===== config.mk =====
export PLATFORM = ihp-sg13g2
export DESIGN_NAME = lsu_align
export DESIGN_NICKNAME = d
export VERILOG_FILES = /design/src/rtl/lsu_align_pkg.sv /design/src/rtl/lsu_load_ext.sv /design/src/rtl/lsu_align.sv
export SDC_FILE = /design/constraint.sdc
export NUM_CORES = 1
export LEC_CHECK = 0
export BUFFER_PORTS_ARGS = -buffer_cell sg13g2_buf_2
export CORE_AREA = 18 18 185 188
export DETAILED_ROUTE_END_ITERATION = 8
export DIE_AREA = 0 0 203 206
export PLACE_DENSITY = 0.89
export REMOVE_ABC_BUFFERS = 1
export SLEW_MARGIN = 20
export SYNTH_ARGS = -nofsm -noshare
export SYNTH_HDL_FRONTEND = slang
export SYNTH_HIERARCHICAL = 1
export SYNTH_SLANG_ARGS = --single-unit

===== constraint.sdc =====
create_clock -name clk -period 1.65 [get_ports clk]
set_input_delay 0.165 -clock clk [delete_from_list [all_inputs] [get_ports clk]]
set_output_delay 0.165 -clock clk [all_outputs]
set_load 0.05 [all_outputs]

===== src/rtl/lsu_align_pkg.sv =====
// Shared encodings for the load/store alignment unit: RV32I funct3 codes,
// RAM store-size codes, FSM states and the latched request record.
package lsu_align_pkg;

  localparam logic [2:0] F3_LB  = 3'b000;
  localparam logic [2:0] F3_LH  = 3'b001;
  localparam logic [2:0] F3_LW  = 3'b010;
  localparam logic [2:0] F3_LBU = 3'b100;
  localparam logic [2:0] F3_LHU = 3'b101;
  localparam logic [2:0] F3_SB  = 3'b000;
  localparam logic [2:0] F3_SH  = 3'b001;
  localparam logic [2:0] F3_SW  = 3'b010;

  localparam logic [1:0] STORE_B  = 2'b00;
  localparam logic [1:0] STORE_HW = 2'b01;
  localparam logic [1:0] STORE_W  = 2'b10;

  typedef enum logic [1:0] {S_IDLE, S_ISSUE, S_WAIT, S_RESP} lsu_state_t;

  typedef struct packed {
    logic        we;
    logic [2:0]  funct3;
    logic [31:0] wdata;
    logic        split;
    logic        err;
  } lsu_req_t;

  // Stores only have SB/SH/SW; loads add LBU/LHU.
  function automatic logic f3_illegal(input logic we, input logic [2:0] f3);
    return (f3 == 3'b011) || (f3 == 3'b110) || (f3 == 3'b111) ||
           (we && (f3 == F3_LBU || f3 == F3_LHU));
  endfunction

endpackage


===== src/rtl/lsu_load_ext.sv =====
// Load result extraction: picks the byte/half lane and sign/zero-extends.
module lsu_load_ext
  import lsu_align_pkg::*;
(
  input  logic [2:0]  funct3,
  input  logic [31:0] data,
  input  logic [1:0]  addr_lo,
  output logic [31:0] result
);

  logic [7:0]  b;
  logic [15:0] h;

  always_comb begin
    b = data[{addr_lo, 3'b000} +: 8];
    h = addr_lo[1] ? data[31:16] : data[15:0];
    case (funct3)
      F3_LB:   result = {{24{b[7]}}, b};
      F3_LH:   result = {{16{h[15]}}, h};
      F3_LBU:  result = {24'b0, b};
      F3_LHU:  result = {16'b0, h};
      default: result = data;
    endcase
  end

endmodule


===== src/rtl/lsu_align.sv =====
// Load/store alignment unit: one request at a time, aligned accesses go out
// as one RAM op, misaligned ones are split into bytes or trapped.
module lsu_align
  import lsu_align_pkg::*;
#(
  parameter bit SPLIT_MISALIGNED = 1'b1,
  parameter int ADDR_W           = 32
) (
  input  logic              clk,
  input  logic              rst,
  input  logic              req_valid,
  output logic              req_ready,
  input  logic              req_we,
  input  logic [2:0]        req_funct3,
  input  logic [ADDR_W-1:0] req_addr,
  input  logic [31:0]       req_wdata,
  output logic              resp_valid,
  output logic [31:0]       resp_rdata,
  output logic              resp_err,
  output logic              mem_we,
  output logic [1:0]        mem_ctrl,
  output logic [ADDR_W-1:0] mem_addr,
  output logic [31:0]       mem_wdata,
  input  logic [31:0]       mem_rdata
);

  lsu_state_t        state, state_nxt;
  lsu_req_t          rq;
  logic [ADDR_W-1:0] r_addr, piece_addr;
  logic [1:0]        k, k_last;
  logic [31:0]       buf_q, ext;
  logic              acc, last, in_mis, in_err;

  always_comb begin
    acc    = req_valid && req_ready;
    in_mis = (req_funct3[1:0] == 2'b01 && req_addr[0]) ||
             (req_funct3[1:0] == 2'b10 && req_addr[1:0] != 2'b00);
    in_err = f3_illegal(req_we, req_funct3) || (in_mis && !SPLIT_MISALIGNED);
    k_last = rq.split ? (rq.funct3[1] ? 2'd3 : 2'd1) : 2'd0;
    last   = (k == k_last);
    piece_addr = r_addr + ADDR_W'(k);
  end

  always_ff @(posedge clk) begin
    if (rst) state <= S_IDLE;
    else     state <= state_nxt;
  end

  always_comb begin
    state_nxt = state;
    case (state)
      S_IDLE:  if (acc) state_nxt = in_err ? S_RESP : S_ISSUE;
      S_ISSUE: if (!rq.we) state_nxt = S_WAIT;
               else if (last) state_nxt = S_RESP;
      S_WAIT:  state_nxt = last ? S_RESP : S_ISSUE;
      S_RESP:  state_nxt = S_IDLE;
      default: state_nxt = S_IDLE;
    endcase
  end

  // Piece counter k advances per store write or per load read-return.
  always_ff @(posedge clk) begin
    if (rst) begin
      rq     <= '0;
      r_addr <= '0;
      k      <= '0;
      buf_q  <= '0;
    end else begin
      case (state)
        S_IDLE: if (acc) begin
          rq.we     <= req_we;
          rq.funct3 <= req_funct3;
          rq.wdata  <= req_wdata;
          rq.split  <= in_mis;
          rq.err    <= in_err;
          r_addr    <= req_addr;
          k         <= '0;
        end
        S_ISSUE: if (rq.we) k <= k + 2'd1;
        S_WAIT: begin
          if (rq.split) buf_q[{k, 3'b000} +: 8] <= mem_rdata[{piece_addr[1:0], 3'b000} +: 8];
          else          buf_q <= mem_rdata;
          k <= k + 2'd1;
        end
        default: ;
      endcase
    end
  end

  // Split loads land right-justified in buf_q, so lane select is only for aligned ones.
  lsu_load_ext u_ext (
    .funct3  (rq.funct3),
    .data    (buf_q),
    .addr_lo (rq.split ? 2'b00 : r_addr[1:0]),
    .result  (ext)
  );

  always_comb begin
    req_ready  = (state == S_IDLE) && !rst;
    mem_we     = (state == S_ISSUE) && rq.we && !rst;
    mem_addr   = rq.we ? piece_addr : {piece_addr[ADDR_W-1:2], 2'b00};
    resp_valid = (state == S_RESP);
    resp_err   = (state == S_RESP) && rq.err;
    resp_rdata = (state == S_RESP && !rq.err && !rq.we) ? ext : 32'h0;
    if (rq.split) begin
      mem_ctrl  = STORE_B;
      mem_wdata = {24'b0, rq.wdata[{k, 3'b000} +: 8]};
    end else begin
      case (rq.funct3[1:0])
        2'b00:   begin mem_ctrl = STORE_B;  mem_wdata = {24'b0, rq.wdata[7:0]};  end
        2'b01:   begin mem_ctrl = STORE_HW; mem_wdata = {16'b0, rq.wdata[15:0]}; end
        default: begin mem_ctrl = STORE_W;  mem_wdata = rq.wdata;                end
      endcase
    end
  end

endmodule

==> qor.txt, run 1 <==
==================================================================================
Number of pins exceeding their max-slew limit in the final report ...            0
All-layer global routing usage ......................................        0.116
Fmax achieved .......................................................      545 MHz
Clock Tree Buf Depth ................................................            2
Pins over their fanout limit ........................................            1
Growth of design area from synthesis to finish ......................        36.4%
Synth Cell Area .....................................................    14000 um2
Setup slack after layout ............................................    -0.183 ns
Die height ..........................................................       206 um
Post-route minimum period ...........................................      1.83 ns
Clock root cell ..................................................... sg13g2_buf_8
Setup crit end ...................................................... mem_addr[29]
Cell types with the largest area share after synthesis .............. sg13g2_dfrbpq_1, sg13g2_nand2_1, sg13g2_o21ai_1, sg13g2_a21oi_1, sg13g2_and2_1
Placed inst area ....................................................    16800 um2
Type of the worst setup path ........................................ flop to output port
Cell area after layout ..............................................    19100 um2
Number of synthesis warnings ........................................            4
Max-cap check violation count .......................................            0
Vias in the first global route ......................................         8239
Post-DP HPWL ........................................................     29400 um
Failing checks ...................................................... fanout limit, setup timing
Post-route DRC violation count ......................................            0
Die area ............................................................    41800 um2
Final instance count without filler cells ...........................         1485
Library cell with the largest summed area after synthesis ........... sg13g2_dfrbpq_1
Placeable core area .................................................    27700 um2
Portion of synthesized cell area occupied by the leading cell type ..        0.371
Synth cell count leaders ............................................ sg13g2_nand2_1, sg13g2_o21ai_1, sg13g2_dfrbpq_1, sg13g2_a21oi_1, sg13g2_inv_1
Routed Antenna Nets .................................................            0
Worst-path clk slew .................................................      0.03 ns
Unrepaired setup endpoints after global routing .....................         true
Total overflow reported by the global router ........................            0
Row cnt .............................................................           44
Die outline width ...................................................       203 um
Diode insertion count for antenna repair ............................            0
Unique masters post-synth ...........................................           35
Drt wl/cell .........................................................      26.2 um
Wire length after detailed routing ..................................     38900 um
Share of final-layout standard cells stronger than drive strength 1 .        0.213
Number of port buffers ..............................................          204
Gpl congestion ......................................................        0.589
Result of the run ................................................... finished with violations
Required time reported for the critical path endpoint ...............      1.48 ns
Setup Viol. Count Final .............................................           51
Worst reg-to-reg path cell count ....................................           10
Worst r2r dst ....................................................... buf_q[24]$_SDFFE_PP0P_
TAP cells ...........................................................            0
Insertion delay of the later-clocked pin in the worst-skew pair .....      0.30 ns
First element of the critical path .................................. r_addr[20]$_SDFFE_PP0P_
CTS Buf Count .......................................................           17
Tightest hold margin ................................................    0.0232 ns
Synth Instances .....................................................         1065
Total leakage power .................................................       695 nW
Seq/Total Area, Yosys ...............................................        0.371
Slew at the pin with the worst max-slew slack .......................     0.451 ns
FF-to-FF Start ...................................................... r_addr[0]$_SDFFE_PP0P_
Clk sink count ......................................................          106
Global-route wire length before repair ..............................     56000 um
Initial antenna violation count .....................................            0
Total I/O pin count .................................................          205
Final-report hold violation count ...................................            0
Maximum VDD drop ....................................................      18.9 mV
Number of synthesized register bits .................................          106
Commonest register cell after synthesis ............................. sg13g2_dfrbpq_1
FF-to-FF setup slack ................................................      0.12 ns
Part of the cycle the worst path needs ..............................         1.11
Fin util ............................................................        0.689
CTS tree ............................................................         done
Net count reported at finish ........................................         1584
Starting DRC count in detailed routing ..............................          672
Most common cell in the synthesized netlist ......................... sg13g2_nand2_1
Endpoint class of the critical path .................................  output port
H-tree depth ........................................................            4
Pwr Density .........................................................   412 nW/um2
Placed cells ........................................................         1414
Starting Density ....................................................        0.505
Fin Clk Skew ........................................................   0.00573 ns
Post-Synthesis Mean Instance Area ...................................     13.1 um2
Worst-case headroom to the max-slew limit ...........................        0.820
Type of the worst min-delay path .................................... primary input to flop
Length of the first detailed-routing pass in iterations .............            5
Kind of launch point of the worst setup path ........................         flop
Via density per instance ............................................         5.99
Via count ...........................................................         8890
CP max FO ...........................................................            4
Endpoint arrival time on the critical path ..........................      1.67 ns
Overall power .......................................................      7.86 mW
Maximum number of pins on one net before global-route repair ........           17
==================================================================================
layout make-up:
cell class                 instances  area (um2)
sequential                       106        5220
inverter                          70         383
timing repair buffer             382        4250
multi-input combinational        798        7670
fill                            1300        8620
tie                              106         769
clock inverter                     6        32.7
clock buffer                      17         749
layout by cell type, fill, tap and decap left out, types with 9 or more instances in the layout:
master / Yosys / final
sg13g2_and2_1: 65 / 60
sg13g2_buf_4: 4 / 20
sg13g2_xnor2_1: 25 / 25
sg13g2_nand2_1: 161 / 147
sg13g2_a21oi_1: 75 / 75
sg13g2_a21o_1: 15 / 13
sg13g2_nor2b_1: 20 / 17
sg13g2_buf_16: 1 / 17
sg13g2_buf_1: 53 / 139
sg13g2_o21ai_1: 128 / 128
sg13g2_xor2_1: 9 / 9
sg13g2_inv_1: 69 / 75
sg13g2_buf_2: 28 / 160
sg13g2_nor2_1: 44 / 43
sg13g2_nand4_1: 13 / 13
sg13g2_dfrbpq_1: 106 / 89
sg13g2_tiehi: 1 / 106
sg13g2_nor3_1: 23 / 22
sg13g2_dfrbpq_2: 0 / 17
sg13g2_mux2_1: 20 / 20
sg13g2_nand3_1: 62 / 62
sg13g2_nand3b_1: 16 / 16
sg13g2_or2_1: 10 / 10
sg13g2_nand2b_1: 42 / 41
sg13g2_a22oi_1: 48 / 48
sg13g2_buf_8: 4 / 62
sg13g2_nand2_2: 0 / 14
per-layer routing:
metal | routed length (um) | GRT usage
Metal5 | 73 | 0
Metal4 | 3340 | 0.00713
Metal3 | 16200 | 0.176
Metal2 | 19300 | 0.296
report_power, final:
group / total, mW / internal (mW) / switching, mW
clock: 2.21 / 1.46 / 0.747
sequential: 3.95 / 3.80 / 0.149
combinational: 1.70 / 0.693 / 1.01
total: 7.86 / 5.95 / 1.90
stage by stage:
step,worst slack [ns],TNS (ns)
after detailed placement,0.0356,0
after global placement,0.101,0
after global routing,-0.292,-8.52
final,-0.183,-2.60
after floorplan,-1.07,-99.43
after CTS,-0.0806,-0.286
critical path, cell delays in order, from the launching register on:
cell             delay, ns
sg13g2_dfrbpq_1       0.22
sg13g2_and3_2         0.19
sg13g2_nand4_1        0.15
sg13g2_nor4_2         0.16
sg13g2_buf_2          0.13
sg13g2_buf_1          0.09
sg13g2_buf_1          0.10
sg13g2_nand2_2        0.07
sg13g2_xnor2_1        0.13
sg13g2_buf_8          0.13
flip-flops by register name, summed over array words and instances, names as in the netlist:
signal  flops
r_addr     32
buf_q      32
k           2
rq         38
state       2
logic make-up after synthesis:
kind of cell | synth area share
AND/OR/NAND/NOR | 0.293
AO/OA/AOI/OAI | 0.187
buffers and inverters | 0.0871
flip-flops | 0.371
XOR/XNOR | 0.0353
multiplexers | 0.0259
other | 0.000519
worst min path at each step:
stage / from / to / slack [ns] / cells after the start
after global routing: req_wdata[11] / rq[13]$_SDFFE_PP0P_ / -0.002 / 3
final: req_wdata[18] / rq[20]$_SDFFE_PP0P_ / 0.02 / 3
after global placement: buf_q[1]$_SDFFE_PP0P_ / buf_q[1]$_SDFFE_PP0P_ / 0.28 / 2
after CTS: req_addr[27] / r_addr[27]$_SDFFE_PP0P_ / 0.001 / 3
after detailed placement: buf_q[5]$_SDFFE_PP0P_ / buf_q[5]$_SDFFE_PP0P_ / 0.28 / 2
after floorplan: rst / k[0]$_SDFFE_PP0P_ / 0.22 / 1
repair_timing:
item / in CTS / in global routing
endpoints found under the hold margin: 0 / 1
pin swaps: 31 / 46
setup buffers: 30 / 23
gates resized for setup: 85 / 107
hold buffers: 0 / 1
setup endpoints to repair: 67 / 77
Power figures use the tool's default switching activity.
==> run 2: changes to the inputs <==
Settings changed: CORE_AREA 18 18 185 188 to 18 18 179 182, DIE_AREA 0 0 203 206 to 0 0 197 200, PLACE_DENSITY 0.89 to 0.91, SLEW_MARGIN 20 to 25.
Clock period 1.65 ns to 2 ns, I/O delays scaled along.
==> run 2 against run 1 <==
Against the previous run:
- the run ends with fanout limit unresolved
- power shrank 19%
- routed wire length shrank 5.6%
- critical path depth shrank 1
- first-iteration DRC count grew 12%
- largest power group unchanged
- die area shrank 5.8%
- sequential power shrank 18%
- utilization shrank 1.6 points
- final cell count shrank 3.6%
- clock power shrank 17%
- clock skew shrank 0.0018 ns
==> qor.txt, run 2 (synthesis gave the netlist of run 1 again) <==
==================================================================================
Via count ...........................................................         8617   -3.1%
Worst-path clk slew .................................................      0.03 ns   about the same
Final instance count without filler cells ...........................         1432   -3.6%
Die outline width ...................................................       197 um   -3.0%
Net count reported at finish ........................................         1531   -3.3%
Number of pins exceeding their max-slew limit in the final report ...            0   unchanged
All-layer global routing usage ......................................        0.123   +0.00709
Max-cap check violation count .......................................            0   unchanged
H-tree depth ........................................................            4   unchanged
Initial antenna violation count .....................................            0   unchanged
Setup Viol. Count Final .............................................            0   -100%
Placeable core area .................................................    26100 um2   -5.9%
Total overflow reported by the global router ........................            0   unchanged
Metal4 usage in global routing ......................................       0.0110   +0.00391
Post-DP HPWL ........................................................     29000 um   -1.2%
Type of the worst setup path ........................................ flop to output port
Share of final-layout standard cells stronger than drive strength 1 .        0.174   -0.0389
Type of the worst min-delay path .................................... primary input to flop
Registers with the highest flip-flop counts ......................... rq: 38 flops, buf_q: 32 flops, r_addr: 32 flops
Drt wl/cell .........................................................      25.7 um   -2.1%
Vias in the first global route ......................................         8120   -1.4%
Pins over their fanout limit ........................................            1   unchanged
Metal2 Resource Use GR ..............................................        0.321   +0.0244
Post-route DRC violation count ......................................            0   unchanged
Result of the run ................................................... finished with violations
Number of port buffers ..............................................          204   unchanged
Routed Antenna Nets .................................................            0   unchanged
Endpoint class of the critical path .................................  output port
Metal3 Track Usage GR ...............................................        0.179   +0.00326
Final-report hold violation count ...................................            0   unchanged
CP max FO ...........................................................            8   +4
Total negative slack for setup checks ...............................         0 ns   +2.60 ns
Gpl congestion ......................................................        0.570   -3.3%
Global-route wire length before repair ..............................     55700 um   -0.61%
Length of the first detailed-routing pass in iterations .............            4   -1
Layer with the highest usage ........................................       Metal2
Setup slack after layout ............................................    0.0872 ns   +0.270 ns
Number of flip-flops under the largest register name ................           38   unchanged
Wire length after detailed routing ..................................     36700 um   -5.6%
Endpoint arrival time on the critical path ..........................      1.71 ns   +0.04 ns
Row cnt .............................................................           43   -2.3%
Kind of launch point of the worst setup path ........................         flop
Total leakage power .................................................       630 nW   -9.4%
Pwr Density .........................................................   361 nW/um2   -12%
Worst-case headroom to the max-slew limit ...........................        0.800   -0.0202
Most flop-heavy register ............................................           rq
Fin Clk Skew ........................................................   0.00389 ns   -0.00184 ns
Clock root cell ..................................................... sg13g2_buf_8
Die area ............................................................    39400 um2   -5.8%
Starting Density ....................................................        0.537   +0.0319
Fmax achieved .......................................................      523 MHz
Post-route minimum period ...........................................      1.91 ns
Starting DRC count in detailed routing ..............................          755   +12%
CTS tree ............................................................         done
Diode insertion count for antenna repair ............................            0   unchanged
Clock Tree Buf Depth ................................................            2   unchanged
Part of the cycle the worst path needs ..............................        0.956
Fin util ............................................................        0.673   -0.0155
Insertion delay of the later-clocked pin in the worst-skew pair .....      0.30 ns   about the same
CTS Buf Count .......................................................           17   unchanged
Worst slack at placement ............................................     0.236 ns   +0.201 ns
Placed cells ........................................................         1399   -1.1%
Via density per instance ............................................         6.02   +0.52%
Growth of design area from synthesis to finish ......................        25.4%
Maximum VDD drop ....................................................      22.2 mV   +17%
Total I/O pin count .................................................          205   unchanged
TAP cells ...........................................................            0   unchanged
Slew at the pin with the worst max-slew slack .......................     0.502 ns   +0.0507 ns
Commonest non-fill, non-tap cells in the layout ..................... sg13g2_buf_2, sg13g2_nand2_1, sg13g2_o21ai_1
Die height ..........................................................       200 um   -2.9%
Unrepaired setup endpoints after global routing .....................        false
Required time reported for the critical path endpoint ...............      1.80 ns   +0.32 ns
Failing checks ...................................................... fanout limit
Maximum number of pins on one net before global-route repair ........           17   unchanged
Most common cell after layout, fill and taps aside .................. sg13g2_buf_2
Clk sink count ......................................................          106   unchanged
==================================================================================
[run 2: power breakdown]
group	internal [mW]	total, mW	switching [mW]
Sequential	3.13	3.25	0.121
Clock	1.21	1.84	0.632
Combinational	0.451	1.25	0.800
Total	4.78	6.34	1.55
[run 2: cell type report]
class	count	area, um2
clock buffer	17	749
clock inverter	6	32.7
fill	1333	8510
inverter	70	383
multi-input combinational	798	7600
sequential	106	5190
tie	106	769
timing repair buffer	329	2820
[run 2: metal layers]
metal   vias up  wire [um]  share of wire
Metal5        -         87         0.0024
Metal4        6       3040          0.083
Metal3      487      15500           0.42
Metal2     3829      18100           0.49
Metal1     4295          -              -
[run 2: critical path: stages, from the launching register on]
cell             delay (ns)
sg13g2_dfrbpq_1        0.25
sg13g2_nor2b_2         0.21
sg13g2_buf_1           0.21
sg13g2_inv_1           0.06
sg13g2_a21oi_1         0.10
sg13g2_nand2b_1        0.11
sg13g2_nand4_1         0.21
sg13g2_and2_1          0.12
sg13g2_buf_2           0.13
[run 2: path summary, 6_finish.rpt]
check,slack (ns),startpoint,to,cells after the start
max,0.09,r_addr[1]$_SDFFE_PP0P_,resp_rdata[7],8
min,0.06,req_wdata[2],rq[4]$_SDFFE_PP0P_,3
max reg2reg,0.30,state[1]$_SDFFE_PP0P_,buf_q[3]$_SDFFE_PP0P_,7
min reg2reg,0.29,buf_q[5]$_SDFFE_PP0P_,buf_q[5]$_SDFFE_PP0P_,2
[run 2: through the flow]
step                      hold slack, ns  power, mW  area [um2]
after floorplan                    0.253       4.03       13900
after global placement             0.278       4.44       16600
after detailed placement           0.282       4.48       16600
after CTS                         0.0243       6.34       17500
after global routing              0.0335       6.56       17500
final                             0.0570       6.34       17500
[run 2: what timing repair did]
| item | in CTS | in global routing |
|---|---|---|
| gates cloned | 0 | 0 |
| gates resized for setup | 1 | 5 |
| hold buffers | 0 | 0 |
| setup buffers | 5 | 5 |
| setup endpoints to repair | 20 | 42 |
| pin swaps | 3 | 3 |
==> run 3: changes to the inputs <==
Settings changed: CORE_AREA 18 18 179 182 to 18 18 196 199, DIE_AREA 0 0 197 200 to 0 0 214 217, PLACE_DENSITY 0.91 to 0.78.
==> run 3 against run 2 <==
Against the previous run:
- global-route usage decreased by 2.1 points
- non-clock buffer count increased by 1
- final area increased by 0.27%
- clock power about the same
- clock skew increased by 0.0043 ns
- utilization decreased by 12 points
- via count decreased by 3.1%
- the flow still finishes with violations (fanout limit)
- worst hold slack about the same
- sequential power about the same
- setup slack improved by 0.039 ns
- first-iteration DRC count decreased by 24%
- flip-flop and latch count unchanged
==> qor.txt, run 3 (synthesis gave the netlist of run 1 again) <==
==================================================================================
Register area .......................................................     5200 um2   +0.10%
Drt wl/cell .........................................................      25.6 um   -0.29%
TAP cells ...........................................................            0   unchanged
Final-report hold violation count ...................................            0   unchanged
Total leakage power .................................................       953 nW   +51%
Gpl congestion ......................................................        0.571   about the same
Global-route wire length before repair ..............................     54500 um   -2.1%
Detail Route Metal3 WL ..............................................     16000 um   +3.2%
Worst-case headroom to the max-slew limit ...........................        0.810   +0.0104
Setup slack after layout ............................................     0.126 ns   +0.0392 ns
Post-route minimum period ...........................................      1.87 ns   -0.0392 ns
Clk sink count ......................................................          106   unchanged
Post-route DRC violation count ......................................            0   unchanged
Starting DRC count in detailed routing ..............................          571   -24%
Die area ............................................................    46400 um2   +18%
Row cnt .............................................................           47   +9.3%
CTS tree ............................................................         done
Routed Antenna Nets .................................................            0   unchanged
Registers with the highest flip-flop counts ......................... rq: 38 flops, buf_q: 32 flops, r_addr: 32 flops
Initial antenna violation count .....................................            0   unchanged
Total overflow reported by the global router ........................            0   unchanged
Part of the cycle the worst path needs ..............................        0.937   -0.0196
Number of flip-flops under the largest register name ................           38   unchanged
Share of final-layout standard cells stronger than drive strength 1 .        0.178   +0.00407
Clock root cell ..................................................... sg13g2_buf_8
Maximum number of pins on one net before global-route repair ........           17   unchanged
Pwr Density .........................................................   361 nW/um2   -0.17%
Failing checks ...................................................... fanout limit
Endpoint arrival time on the critical path ..........................      1.67 ns   -0.04 ns
Die height ..........................................................       217 um   +8.5%
Number of port buffers ..............................................          204   unchanged
Most common cell after layout, fill and taps aside .................. sg13g2_buf_2
Total I/O pin count .................................................          205   unchanged
Net count reported at finish ........................................         1532   +0.065%
Metal2 Wirelength ...................................................     18400 um   +1.7%
Worst-path clk slew .................................................      0.03 ns   about the same
Setup Viol. Count Final .............................................            0   unchanged
Area of combinational cells with multiple inputs ....................     7600 um2   about the same
Required time reported for the critical path endpoint ...............      1.80 ns   about the same
All-layer global routing usage ......................................        0.102   -0.0213
Worst slack at placement ............................................     0.227 ns   -0.00917 ns
Starting Density ....................................................        0.443   -0.0935
Post-DP HPWL ........................................................     29700 um   +2.4%
CTS Buf Count .......................................................           17   unchanged
Overall power .......................................................      6.34 mW   about the same
Type of the worst min-delay path .................................... primary input to flop
Fmax achieved .......................................................      534 MHz   +2.1%
Kind of launch point of the worst setup path ........................         flop
Length of the first detailed-routing pass in iterations .............            5   +1
Fin Clk Skew ........................................................   0.00816 ns   +0.00427 ns
Via count ...........................................................         8346   -3.1%
Insertion delay of the later-clocked pin in the worst-skew pair .....      0.30 ns   about the same
Result of the run ................................................... finished with violations
Placeable core area .................................................    31600 um2   +21%
Wire length after detailed routing ..................................     36600 um   -0.22%
H-tree depth ........................................................            4   unchanged
Fin util ............................................................        0.558   -0.116
Die outline width ...................................................       214 um   +8.6%
Diode insertion count for antenna repair ............................            0   unchanged
Growth of design area from synthesis to finish ......................        25.7%
Pins over their fanout limit ........................................            1   unchanged
Type of the worst setup path ........................................ flop to output port
Tightest hold margin ................................................    0.0565 ns   -0.000487 ns
Commonest non-fill, non-tap cells in the layout ..................... sg13g2_buf_2, sg13g2_nand2_1, sg13g2_o21ai_1
Number of filler instances in the final layout ......................         1857   +39%
Endpoint class of the critical path .................................  output port
Max-cap check violation count .......................................            0   unchanged
CP max FO ...........................................................            5   -3
Slew at the pin with the worst max-slew slack .......................     0.476 ns   -0.0260 ns
Maximum VDD drop ....................................................      8.86 mV   -60%
Via density per instance ............................................         5.82   -3.2%
Clock Tree Buf Depth ................................................            2   unchanged
Metal4 routed wirelength ............................................      2240 um   -26%
Most flop-heavy register ............................................           rq
Number of pins exceeding their max-slew limit in the final report ...            0   unchanged
Vias in the first global route ......................................         7892   -2.8%
# hold bufs at CTS ..................................................            0   unchanged
==================================================================================
-- run 3: cell types whose count changed in the layout (fill, tap and decap cells not counted), moves of 2 or more --
| cell | previous run | this run |
|---|---|---|
| sg13g2_dfrbpq_2 | 0 | 3 |
| sg13g2_buf_1 | 114 | 111 |
| sg13g2_dfrbpq_1 | 106 | 103 |
| sg13g2_buf_2 | 210 | 212 |
-- run 3: area by class of cell --
| cell class | instances | area share |
|---|---|---|
| inverters | 70 | 0.0218 |
| clock inverters | 6 | 0.00186 |
| repair buffers | 330 | 0.162 |
| clock buffers | 17 | 0.0426 |
| flip-flops and latches | 106 | 0.295 |
| tie cells | 106 | 0.0437 |
| multi-input cells | 798 | 0.432 |
-- run 3: power breakdown --
group / switching [mW] / internal [mW]
Combinational: 0.790 / 0.455
Clock: 0.640 / 1.21
Sequential: 0.123 / 3.13
-- run 3: critical path, cell delays in order (launching register included) --
cell             delay [ns]
sg13g2_dfrbpq_1        0.22
sg13g2_and4_1          0.18
sg13g2_nand4_1         0.12
sg13g2_buf_2           0.15
sg13g2_nor4_2          0.14
sg13g2_buf_2           0.13
sg13g2_buf_1           0.08
sg13g2_nand3_1         0.09
sg13g2_xnor2_1         0.09
sg13g2_buf_4           0.15
-- run 3: routing by layer --
metal   global-route usage  vias to the layer above  share of wire
Metal5                   0                        -        0.00022
Metal4             0.00494                        4          0.061
Metal3               0.160                      375           0.44
Metal2               0.251                     3680           0.50
Metal1                   -                     4287              -
-- run 3: timing repair --
action                                  in CTS  in global routing
gates cloned                                 0                  0
resized for setup                            2                 15
setup buffers                                3                 11
pin swaps                                    2                  7
hold endpoints to repair                     0                  0
endpoints found under the setup margin      17                 35
-- run 3: final timing paths --
path	start	endpoint	slack (ns)	cells after the start
worst max-delay path	r_addr[6]$_SDFFE_PP0P_	mem_addr[30]	0.13	9
worst max register to register	k[1]$_SDFFE_PP0P_	buf_q[11]$_SDFFE_PP0P_	0.23	8
worst min-delay path	req_addr[29]	r_addr[29]$_SDFFE_PP0P_	0.06	3
worst min register to register	buf_q[0]$_SDFFE_PP0P_	buf_q[0]$_SDFFE_PP0P_	0.29	2
-- run 3: metrics by stage --
step / std cells / setup TNS, ns / area, um2
2_1_floorplan: 1080 / -51.08 / 13900
3_3_place_gp: 1396 / 0 / 16600
3_5_place_dp: 1396 / 0 / 16600
4_1_cts: 1422 / 0 / 17400
5_1_grt: 1433 / -0.0628 / 17600
6_report: 1433 / 0 / 17600
